`src/rtl/neuron_mac_core.sv`:
```
// Fixed-point neuron: y = act(sum(a[i]*w[i]) + bias) over NINPUTS streamed operand pairs,
// with valid/ready streams, a run-time activation select and output saturation.
module neuron_mac_core #(
  parameter int DWIDTH  = 16,
  parameter int FRAC    = 8,
  parameter int NINPUTS = 8
) (
  input  logic              CLOCK,
  input  logic              RESET,
  input  logic              START,
  input  logic [DWIDTH-1:0] BIAS,
  input  logic [1:0]        ACT_MODE,
  input  logic              IN_VALID,
  output logic              IN_READY,
  input  logic [DWIDTH-1:0] STREAM_A,
  input  logic [DWIDTH-1:0] STREAM_B,
  output logic              OUT_VALID,
  input  logic              OUT_READY,
  output logic [DWIDTH-1:0] STREAM_O,
  output logic              OVERFLOW,
  output logic              BUSY
);

  // Headroom for NINPUTS full-range products plus the aligned bias, so the sum never wraps.
  localparam int ACCW = 2*DWIDTH + $clog2(NINPUTS) + 2;
  localparam int CNTW = (NINPUTS > 1) ? $clog2(NINPUTS) : 1;
  localparam logic [CNTW-1:0] LAST_BEAT = CNTW'(NINPUTS - 1);

  localparam logic signed [ACCW-1:0] ONE_VAL = ACCW'(1) << FRAC;
  localparam logic signed [ACCW-1:0] SAT_MAX = {{(ACCW-DWIDTH+1){1'b0}}, {(DWIDTH-1){1'b1}}};
  localparam logic signed [ACCW-1:0] SAT_MIN = {{(ACCW-DWIDTH+1){1'b1}}, {(DWIDTH-1){1'b0}}};

  typedef enum logic [1:0] {
    S_IDLE,
    S_ACCUM,
    S_ACT,
    S_OUT
  } state_t;

  state_t                   state_q, state_d;
  logic signed [ACCW-1:0]   acc_q, acc_d;
  logic [CNTW-1:0]          cnt_q, cnt_d;
  logic [1:0]               mode_q, mode_d;
  logic                     in_ready_q, in_ready_d;
  logic                     out_valid_q, out_valid_d;
  logic [DWIDTH-1:0]        stream_o_q, stream_o_d;
  logic                     overflow_q, overflow_d;
  logic                     busy_q, busy_d;

  logic signed [2*DWIDTH-1:0] prod;
  logic signed [ACCW-1:0]     prod_ext;
  logic signed [ACCW-1:0]     bias_ext;
  logic signed [ACCW-1:0]     shifted;
  logic signed [ACCW-1:0]     act_val;
  logic [DWIDTH-1:0]          sat_val;
  logic                       sat_ovf;

  // NOTE: every variable assigned in an always_comb gets a default first, so no path
  // leaves it unassigned and no latch is inferred.
  always_comb begin
    prod     = $signed(STREAM_A) * $signed(STREAM_B);
    prod_ext = {{(ACCW-2*DWIDTH){prod[2*DWIDTH-1]}}, prod};
    bias_ext = {{(ACCW-DWIDTH){BIAS[DWIDTH-1]}}, BIAS} << FRAC;
    shifted  = acc_q >>> FRAC;

    act_val = shifted;
    case (mode_q)
      2'd0: act_val = shifted;
      2'd1: act_val = shifted[ACCW-1] ? '0 : shifted;
      2'd2: act_val = shifted[ACCW-1] ? (shifted >>> 3) : shifted;
      2'd3: begin
        if (shifted[ACCW-1])       act_val = '0;
        else if (shifted > ONE_VAL) act_val = ONE_VAL;
        else                       act_val = shifted;
      end
    endcase

    sat_ovf = 1'b0;
    sat_val = act_val[DWIDTH-1:0];
    if (act_val > SAT_MAX) begin
      sat_val = {1'b0, {(DWIDTH-1){1'b1}}};
      sat_ovf = 1'b1;
    end else if (act_val < SAT_MIN) begin
      sat_val = {1'b1, {(DWIDTH-1){1'b0}}};
      sat_ovf = 1'b1;
    end
  end

  always_comb begin
    state_d    = state_q;
    acc_d      = acc_q;
    cnt_d      = cnt_q;
    mode_d     = mode_q;
    stream_o_d = stream_o_q;
    overflow_d = overflow_q;

    case (state_q)
      S_IDLE: begin
        if (START) begin
          acc_d   = bias_ext;
          mode_d  = ACT_MODE;
          cnt_d   = '0;
          state_d = S_ACCUM;
        end
      end
      S_ACCUM: begin
        if (IN_VALID && in_ready_q) begin
          acc_d = acc_q + prod_ext;
          cnt_d = cnt_q + 1'b1;
          if (cnt_q == LAST_BEAT) state_d = S_ACT;
        end
      end
      S_ACT: begin
        stream_o_d = sat_val;
        overflow_d = sat_ovf;
        state_d    = S_OUT;
      end
      S_OUT: begin
        if (out_valid_q && OUT_READY) state_d = S_IDLE;
      end
    endcase

    // OUT_VALID rises on the second cycle in OUT, one cycle after the result is registered.
    in_ready_d  = (state_d == S_ACCUM);
    busy_d      = (state_d != S_IDLE);
    out_valid_d = (state_q == S_OUT) && (state_d == S_OUT);
  end

  // NOTE: sequential state uses non-blocking assignments so every flop samples the
  // pre-edge values regardless of statement order.
  always_ff @(posedge CLOCK) begin
    if (RESET) begin
      state_q     <= S_IDLE;
      acc_q       <= '0;
      cnt_q       <= '0;
      mode_q      <= '0;
      in_ready_q  <= 1'b0;
      out_valid_q <= 1'b0;
      stream_o_q  <= '0;
      overflow_q  <= 1'b0;
      busy_q      <= 1'b0;
    end else begin
      state_q     <= state_d;
      acc_q       <= acc_d;
      cnt_q       <= cnt_d;
      mode_q      <= mode_d;
      in_ready_q  <= in_ready_d;
      out_valid_q <= out_valid_d;
      stream_o_q  <= stream_o_d;
      overflow_q  <= overflow_d;
      busy_q      <= busy_d;
    end
  end

  assign IN_READY  = in_ready_q;
  assign OUT_VALID = out_valid_q;
  assign STREAM_O  = stream_o_q;
  assign OVERFLOW  = overflow_q;
  assign BUSY      = busy_q;

endmodule

```
`config.mk`:
```
export PLATFORM = asap7
export DESIGN_NAME = neuron_mac_core
export DESIGN_NICKNAME = d
export VERILOG_FILES = /design/src/rtl/neuron_mac_core.sv
export SDC_FILE = /design/constraint.sdc
export NUM_CORES = 1
export LEC_CHECK = 0
export ABC_AREA = 1
export ABC_CLOCK_PERIOD_IN_PS = 890
export BUFFER_PORTS_ARGS = -buffer_cell BUFx2_ASAP7_75t_R
export CAP_MARGIN = 20
export CORE_UTILIZATION = 40
export CORNER = TC
export DETAILED_ROUTE_END_ITERATION = 8
export HOLD_SLACK_MARGIN = 2.0
export SLEW_MARGIN = 20
export SYNTH_ARGS = -nofsm -noshare
export SYNTH_HDL_FRONTEND = slang
export SYNTH_SLANG_ARGS = --single-unit
```
`constraint.sdc`:
```
# times in ps, capacitances in fF
create_clock -name CLOCK -period 890 [get_ports CLOCK]
set_input_delay 0 -clock CLOCK [delete_from_list [all_inputs] [get_ports CLOCK]]
set_output_delay 0 -clock CLOCK [all_outputs]
set_load 0.5 [all_outputs]
```
Word-level counts from Yosys, hierarchy flattened:

Cells that the tools add are included.

* add/sub/neg operators: 2
* multiply operators: 1
* order comparisons: 3
* eq/ne operators: 11
* muxes and demuxes: 20
* reduce and logical (&&, ||, !) cells: 9

Operators by type and width (count)
* case mux 37 bit (4 select lines): 1
* 2-to-1 mux 37 bit: 3
* 2-to-1 mux 28 bit: 3
* case mux 37 bit (2 select lines): 1
* adder 37 x 32 -> 37 bit: 1
* greater-than comparator 37 x 16 -> 1 bit (second input constant): 1
* less-than comparator 37 x 16 -> 1 bit (second input constant): 1
* multiplier 16 x 16 -> 32 bit: 1
* 2-to-1 mux 16 bit: 2
* greater-than comparator 29 x 10 -> 1 bit (second input constant): 1
* == test 2 bit (second input constant): 5
* 2-to-1 mux 2 bit: 4
* case mux 2 bit (4 select lines): 1
* == test 2 x 1 -> 1 bit (second input constant): 3
* 2-to-1 mux 3 bit: 2
* case mux 3 bit (2 select lines): 1
* zero test 2 bit: 2
* inequality test 2 bit (second input constant): 2
* nonzero test 2 bit: 2
* adder 3 x 1 -> 3 bit (second input constant): 1
* == test 3 bit (second input constant): 1
* logical AND 1 bit: 3
* AND reduction 3 bit: 1
* 2-to-1 mux 1 bit: 2
* AND reduction 2 bit: 1

* bits in registers: 64
* bits of input ports: 55
* output and inout port bits: 20
* logic and storage cells: 55

Logic depth before layout (Yosys ltp):

Gate-level depths: netlist of run 1.

* word-level depth: 7
* mapped depth: 25
* gate-level depth less buffers: 24

Least setup slack after synthesis of run 1:

No wires, ideal clock.

* path kind: in2reg
* start point: input STREAM_A[15]
* end point: register acc_q[34]
* setup time: 21.1 ps
* data arrival time: 820.8 ps
* data required time: 868.9 ps
* path slack: 48.1 ps
* cell stages on the path: 22
* buffers on the path: 2
* cell sequence: BUFx2 -> BUFx2 -> AND2x2 -> AND3x1 -> AO21x1 -> XOR2x2 -> INVx1 -> FAx1 -> INVx1 -> FAx1 -> FAx1 -> INVx1 -> FAx1 -> XOR2x2 -> AO21x1 -> AO21x1 -> AO21x1 -> AO221x1 -> AOI21x1 -> OAI21x1 -> AO21x1 -> AOI21x1

* word-level cells in the longest chain between the ends: 4

RTL lines
* from (decl): line 15 `input logic [DWIDTH-1:0] STREAM_A,`
* multiplier 16 x 16 -> 32 bit: line 61 `prod = $signed(STREAM_A) * $signed(STREAM_B);`
* adder 37 x 32 -> 37 bit: line 108 `acc_d = acc_q + prod_ext;`
* 2-to-1 mux 37 bit: line 107 `if (IN_VALID && in_ready_q) begin`
* case mux 37 bit (2 select lines): line 97 `case (state_q)`
* to (signal assigned): line 134 `acc_q <= '0;`
* to (signal assigned): line 144 `acc_q <= acc_d;`
* to (decl): line 41 `logic signed [ACCW-1:0] acc_q, acc_d;`

No other way between the ends. The select of a mux whose other input is x is not followed.
A chain may end at the register's enable or synchronous reset.

Final worst setup path of run 1:

* start point: input STREAM_B[8]
* end point: register acc_q[34]

* word-level cells in the longest chain between the ends: 4

RTL lines
* from (decl): line 16 `input logic [DWIDTH-1:0] STREAM_B,`
* multiplier 16 x 16 -> 32 bit: line 61
* adder 37 x 32 -> 37 bit: line 108
* 2-to-1 mux 37 bit: line 107
* case mux 37 bit (2 select lines): line 97

No other way between the ends. The select of a mux whose other input is x is not followed.

==> results of run 1 <==
## registers in the layout, indices dropped and copies added, names as in the netlist
| name | count |
|---|---|
| STREAM_O | 16 |
| BUSY | 1 |
| cnt_q | 3 |
| OUT_VALID | 1 |
| IN_READY | 1 |
| state_q | 2 |
| OVERFLOW | 1 |
| acc_q | 37 |
| mode_q | 2 |
## cell usage in the layout (no fill, tap or decap), types with 25 or more instances in the layout
master	instances
DFFHQNx1	64
NAND2x1	117
NOR2x1	135
AO32x1	43
OA21x2	39
XOR2x2	133
AND2x2	249
AND3x1	25
BUFx2	97
AO21x1	135
INVx1	583
FAx1	290
AOI21x1	79
OAI21x1	41
## final cells by class
cell class / instances / area share
Multi-Input combinational cell: 1374 / 0.739
Clock inverter: 3 / 0.00125
Clock buffer: 13 / 0.0118
Tap cell: 174 / 0.0217
Timing Repair Buffer: 114 / 0.0370
Inverter: 587 / 0.110
Sequential cell: 64 / 0.0797
## routing by layer
layer	wire length (um)	part of all wire
M7	0	0
M4	282	0.061
M5	83	0.018
M3	2570	0.56
M6	0	0
M2	1670	0.36
## critical path: stages
cell     delay, ps
BUFx2           16
BUFx3           32
AND2x2          33
AO21x1          43
INVx1           22
FAx1            24
INVx1           21
FAx1           142
INVx1           53
FAx1            88
FAx1            58
INVx1           21
FAx1            70
XOR2x2          50
AO21x1          27
AO21x1          26
AO21x1          22
AO221x1         33
AOI21x1         18
OAI21x1         12
AO21x1          29
AOI21x1         12
## kinds of logic after synthesis
kind of cell	Yosys count	synth area share
xor gates and xnor gates	144	0.103
DFF	64	0.0831
and+or+nand+nor	566	0.225
AOI/OAI and AO/OA	367	0.175
buffers and inverters	678	0.147
adders and majority gates	297	0.268
## path summary, 6_finish.rpt
path,from,endpoint,slack (ps)
worst min register to register,cnt_q[1],cnt_q[1],60
worst max register to register,acc_q[5],acc_q[29],185
worst max-delay path,STREAM_B[8],acc_q[34],72
worst min-delay path,BIAS[15],acc_q[23],1
## metrics by stage
step,std cells,util,cell area (sq um)
4_1_cts,2328,0.421,234
3_3_place_gp,2289,0.413,229
6_report,2329,0.422,234
3_5_place_dp,2289,0.413,229
2_1_floorplan,2116,-,225
5_1_grt,2329,0.422,234
==> results.yml, run 1 <==
route:
  dr.pass1.iters: 4
  routedWlPerCell_um: 1.98
  via_per_inst: 6.60
  via_count: 15400
  first_iter_violations: 383
  drc: 0
  ant_nets: 0
  wirelength_mm: 4.60
global_route:
  grt.total_usage: 0.0873
  grt_pass1_wl_mm: 7.65
  gr-total-overflow: 0
  grt_use_m2: 0.197
  gr-usage-m4: 0.0108
  grt_max_degree: 43
  grtUsagem3: 0.199
  busiest_layer: "M3"
  grt_pass1_vias: 15600
synth:
  synth_area_sq_um: 225
  avgSynthCellArea_sq_um: 0.106
  yosys_warnings: 1
  netlist_instances: 2116
  synth.top_cell.area_share: 0.263
  async_flop_share: 0
  synth_cell_types: 42
  synth_flop_cell: "DFFHQNx1"
  synth_seq_cells: 64
  synth_area_leaders: "FAx1 26%, INVx1 11%, AND2x2 9.7%"
  synth_nets: 2461
  yosysSeqAreaShare: 0.0831
  yosysMostFrequentCell: "INVx1"
  synth_common_cells: "584 x INVx1, 290 x FAx1, 249 x AND2x2"
  yosysTopAreaCell: "FAx1"
sta:
  setup-violations-final: 0
  fmax_mhz: 1220
  skew_ps: 4.52
  relSlewSlack: 0.302
  fin_tns_setup_ps: 0
  slew_viol_final: 0
  layout_setup_ws_ps: 72.0
  holdWs_ps: 1.10
  period_needed_ps: 818
  tightest_slew_ps: 223
  rsz0062_at_grt: "false"
  min_period_over_period: 0.919
  hold_viol: 0
placement:
  port_buffers: 74
  dp_slack_ps: 16.9
  dp_hpwl_mm: 4.07
  routabilityCongestion: 0.580
floorplanning:
  start_util: 0.404
  core_area_sq_um: 556
  die_w_um: 25.7
  die_h_um: 25.7
  num_rows: 87
  die_area_sq_um: 660
  num_io_pins: 75
run_status:
  status: "finished clean"
clock_network:
  cts_buffers: 9
  clk_latency_ps: 55
  clock_sinks: 64
  cts_root_buf: "BUFx8"
  cts_setup_buffers: 0
  post_cts_resized: 0
  htree_levels: 3
  hold_buffers: 23
  cts_tree: "built"
  clockBufferDepth: 2
  path_clk_slew_ps: 15
final_layout:
  multi_input_comb_area_sq_um: 173
  antennaDiodeCount: 0
  final_net_count: 2495
  nFillCells: 3015
  syn2layout_area_growth_pct: 4.23
  register_area_sq_um: 18.7
  drive_above_1_share: 0.274
job:
  maxCapViolCount: 0
worst_setup_path:
  path_max_fanout: 16
  crit_path_end_kind: "flop"
  worstPathArrival_ps: 858
  critPathLaunchType: "input port"
  criticalPathCategory: "in2reg"
  rr_worst_depth: 20
  crit_required_ps: 930
hold_path:
  worstHoldPathCells: 3
  min_path_type: "in2reg"
Power of run 1 is not shown: default switching activity piles up to over one toggle a cycle in this logic, so the estimate is an artifact.
==> run 2, diff against run 1 <==
BUFFER_PORTS_ARGS = not set   (was -buffer_cell BUFx2_ASAP7_75t_R)
DONT_BUFFER_PORTS = 1   (was not set)
MAX_ROUTING_LAYER = M5   (was not set)
==> run 2 against run 1 <==
Maximum frequency grew 5.9%. Cell count shrank 2.6%. Flip-flop and latch count is the same. Critical path type unchanged.
==> results.yml, run 2 (synthesis results as in run 1) <==
run_status:
  status: "finished clean"
sta:
  fin_tns_setup_ps: 0
  slew_viol_final: 0
  min_period_over_period: 0.868
  skew_ps: 3.29
  setup-violations-final: 0
  hold_viol: 0
  fmax_mhz: 1290
  rsz0062_at_grt: "false"
  relSlewSlack: 0.291
  tightest_slew_ps: 227
  period_needed_ps: 772
worst_setup_path:
  path_max_fanout: 17
  r2r-end: "acc_q[21]"
  r2r_slack_ps: 186
  crit_required_ps: 930
  crit_top_cell: "FAx1"
  path_cells: "XOR2x2 > AND2x2 > AO21x1 > INVx1 > FAx1 > INVx1 > FAx1 > INVx1 > FAx1 > FAx1 > INVx1 > FAx1 > XOR2x2 > AND2x2 > AND2x2 > AND2x2 > AO221x1 > AO21x1 > AOI21x1 > OAI21x1 > AOI21x1"
  critPathLaunchType: "input port"
  slowest_stage: "FAx1"
  critical-path-top-delay-family: "adder cells"
  path_buf_inv: 4
  critPathMaxStageDelay_ps: 132
  criticalPathCategory: "in2reg"
  worstPathArrival_ps: 812
  reg2reg_from: "acc_q[5]"
  crit_path_end_kind: "flop"
  rr_worst_depth: 19
floorplanning:
  start_util: 0.404
  num_io_pins: 75
  die_h_um: 25.7
  die_w_um: 25.7
  core_area_sq_um: 556
  num_rows: 87
  die_area_sq_um: 660
job:
  maxCapViolCount: 0
hold_path:
  worstHoldPathCells: 4
  min_path_type: "in2reg"
  min_to: "mode_q[1]"
  min_from: "ACT_MODE[1]"
final_layout:
  antennaDiodeCount: 0
  syn2layout_area_growth_pct: 2.14
  nFillCells: 2879
  largest_reg_flops: 37
  register_area_sq_um: 18.7
  final_net_count: 2436
  regMostFlops: "acc_q"
  drive_above_1_share: 0.253
  final_common_cell: "INVx1"
  multi_input_comb_area_sq_um: 173
  final_cell_mix: "583 x INVx1, 290 x FAx1, 249 x AND2x2, 135 x NOR2x1, 135 x AO21x1"
placement:
  routabilityCongestion: 0.638
  dp_hpwl_mm: 3.97
  port_buffers: 0
clock_network:
  clockBufferDepth: 2
  cts_tree: "built"
  cts_root_buf: "BUFx8"
  path_clk_slew_ps: 15
  clock_sinks: 64
  cts_buffers: 9
  clk_latency_ps: 54
  htree_levels: 3
  post_cts_resized: 0
route:
  wirelength_mm: 4.57
  drc: 0
  via_count: 15300
  routedWlPerCell_um: 2.02
  via_per_inst: 6.76
  first_iter_violations: 350
  ant_nets: 0
  dr.pass1.iters: 4
global_route:
  grt_pass1_wl_mm: 7.55
  gr-total-overflow: 0
  grt.total_usage: 0.111
  grt_pass1_vias: 15500
  grt_max_degree: 41
run 2: stage by stage:
stage,instances,hold WS (ps),area [sq um],worst slack (ps),utilization
4_1_cts,2265,3.16,229,111,0.412
6_report,2269,4.54,229,118,0.413
5_1_grt,2269,3.04,229,75.6,0.413
3_3_place_gp,2206,0.541,223,69.6,0.401
3_5_place_dp,2206,1.15,223,57.4,0.401
2_1_floorplan,2116,10.8,225,48.1,-
run 2: worst reg2reg max path, stage by stage (launching register included):
cell	delay, ps
DFFHQNx1	65
XOR2x2	46
FAx1	68
XOR2x2	52
INVx1	14
AOI21x1	25
NOR2x1	23
FAx1	75
NOR2x1	31
NOR2x1	24
AO21x1	28
MAJx3	37
AOI21x1	20
OAI21x1	22
AOI21x1	31
OAI21x1	26
AO21x2	39
XOR2x1	29
AND2x2	22
OA21x2	24
run 2: worst max path at each step:
stage / slack (ps) / cells after the start / from / to
after floorplan: 48 / 22 / STREAM_A[15] / acc_q[34]
after global placement: 70 / 21 / STREAM_B[8] / acc_q[31]
after detailed placement: 57 / 21 / STREAM_B[9] / acc_q[34]
after CTS: 111 / 21 / STREAM_B[9] / acc_q[34]
after global routing: 76 / 21 / STREAM_B[8] / acc_q[31]
final: 118 / 21 / STREAM_B[9] / acc_q[31]
run 2: timing repair:
item	CTS	global route
setup buffers	0	0
endpoints found under the hold margin	58	5
hold buffers	44	3
run 2: area by class of cell:
type | instances | share of cell area
clock buffers | 13 | 0.0117
clock inverters | 2 | 0.000762
inverters | 587 | 0.112
multi-input cells | 1374 | 0.754
flip-flops and latches | 64 | 0.0813
well taps | 174 | 0.0221
repair buffers | 55 | 0.0182
run 2: layer usage:
| metal | routed length (um) | track usage | up-vias |
|---|---|---|---|
| M1 | - | - | 5599 |
| M2 | 1710 | 0.190 | 9039 |
| M3 | 2530 | 0.195 | 605 |
| M4 | 228 | 0.0112 | 88 |
| M5 | 110 | 0.0146 | 0 |
| M6 | 0 | - | 0 |
| M7 | 0 | - | - |
Power of run 2 is left out for the same reason.
==> run 3, diff against run 2 <==
ABC_CLOCK_PERIOD_IN_PS = 679   (was 890)
clock period = 679 ps   (was 890 ps; I/O delays follow)
==> run 3 against run 2 <==
Worst setup slack worse by 95 ps. First-iteration DRC count up 0.57%. Non-clock buffer count up 113. Utilization up 1.9 points. Largest cell class unchanged.
==> results.yml, run 3 (synthesis results as in run 1) <==
sta:
  fin_tns_setup_ps: 0
  min_period_over_period: 0.966
  tightest_slew_ps: 182
  setup-violations-final: 0
  period_needed_ps: 656
  fmax_mhz: 1520
  layout_setup_ws_ps: 23.1
  relSlewSlack: 0.430
  rsz0062_at_grt: "true"
  hold_viol: 0
  skew_ps: 3.65
  slew_viol_final: 0
final_layout:
  syn2layout_area_growth_pct: 6.88
  final_cell_mix: "575 x INVx1, 290 x FAx1, 245 x AND2x2, 134 x NOR2x1, 134 x AO21x1"
  largest_reg_flops: 37
  regMostFlops: "acc_q"
  final_net_count: 2549
  antennaDiodeCount: 0
  nFillCells: 2942
  drive_above_1_share: 0.297
  final_common_cell: "INVx1"
worst_setup_path:
  worstPathArrival_ps: 695
  critPathLaunchType: "input port"
  crit_path_end_kind: "flop"
  path_max_fanout: 17
  criticalPathCategory: "in2reg"
  crit_required_ps: 719
clock_network:
  cts_tree: "built"
  cts_buffers: 9
  clockBufferDepth: 2
  clock_sinks: 64
  path_clk_slew_ps: 16
  htree_levels: 3
  clk_latency_ps: 54
  cts_root_buf: "BUFx8"
global_route:
  grt.total_usage: 0.114
  grt_pass1_wl_mm: 7.71
  grt_pass1_vias: 15700
  grt_max_degree: 40
  gr-total-overflow: 0
run_status:
  status: "finished clean"
floorplanning:
  num_io_pins: 75
  core_area_sq_um: 556
  num_rows: 87
  start_util: 0.404
  die_area_sq_um: 660
  die_w_um: 25.7
  die_h_um: 25.7
route:
  via_per_inst: 6.63
  ant_nets: 0
  routedWlPerCell_um: 1.95
  dr.pass1.iters: 4
  wirelength_mm: 4.65
  via_count: 15800
  drc: 0
  first_iter_violations: 352
job:
  maxCapViolCount: 0
hold_path:
  min_path_type: "in2reg"
placement:
  routabilityCongestion: 0.643
  port_buffers: 0
  dp_hpwl_mm: 4.07
  dp_slack_ps: -38.6
-- run 3: layer usage --
metal / wire length [um] / vias up / share of wire / global-route usage
M7: 0 / - / 0 / -
M6: 0 / 0 / 0 / -
M5: 110 / 0 / 0.024 / 0.0153
M4: 275 / 94 / 0.059 / 0.0131
M3: 2530 / 698 / 0.54 / 0.195
M2: 1730 / 9162 / 0.37 / 0.197
M1: - / 5827 / - / -
-- run 3: worst paths after layout --
check	from	to	slack, ps	cells past startpoint
hold reg to reg	cnt_q[1]	cnt_q[1]	61	1
setup reg to reg	acc_q[6]	acc_q[33]	24	21
setup / recovery	STREAM_B[9]	acc_q[33]	23	26
hold / removal	STREAM_A[0]	acc_q[1]	4	5
-- run 3: worst max-delay path: stages --
cell and delay [ps]:
XOR2x2 30, AND2x2 21, AO21x2 28, INVx2 10, FAx1 55, BUFx3 30, INVx1 17, BUFx3 23
FAx1 38, BUFx3 25, FAx1 40, INVx1 20, FAx1 40, INVx1 19, FAx1 55, BUFx3 25
XOR2x2 37, AND2x2 24, AO21x1 24, AO21x1 20, AO21x1 24, NOR2x1 12, AO21x1 27, AOI21x1 16
OAI21x1 15, AOI21x1 13
-- run 3: layout make-up --
cell class,instances,area [sq um],share of cell area
clock inverters,3,0.248,0.00103
multi-input cells,1374,173,0.722
inverters,587,25.9,0.108
clock buffers,12,2.33,0.00971
flip-flops and latches,64,18.7,0.0777
repair buffers,168,14.5,0.0605
well taps,174,5.07,0.0211
-- run 3: through the flow --
step	hold WS (ps)	util	instance area (sq um)	cells
finish	3.84	0.432	240	2382
global route	3.62	0.432	240	2382
CTS	2.25	0.430	239	2370
detailed placement	0.593	0.420	233	2311
global placement	-0.455	0.420	233	2310
floorplan	10.8	-	226	2116
-- run 3: repair_timing --
item                                    4_1_cts  5_1_grt
endpoints found under the setup margin        0       10
resized for setup                             0        0
hold buffers                                 44        0
setup buffers                                 0       12
hold endpoints to repair                     59        0
Power of run 3 is left out for the same reason.
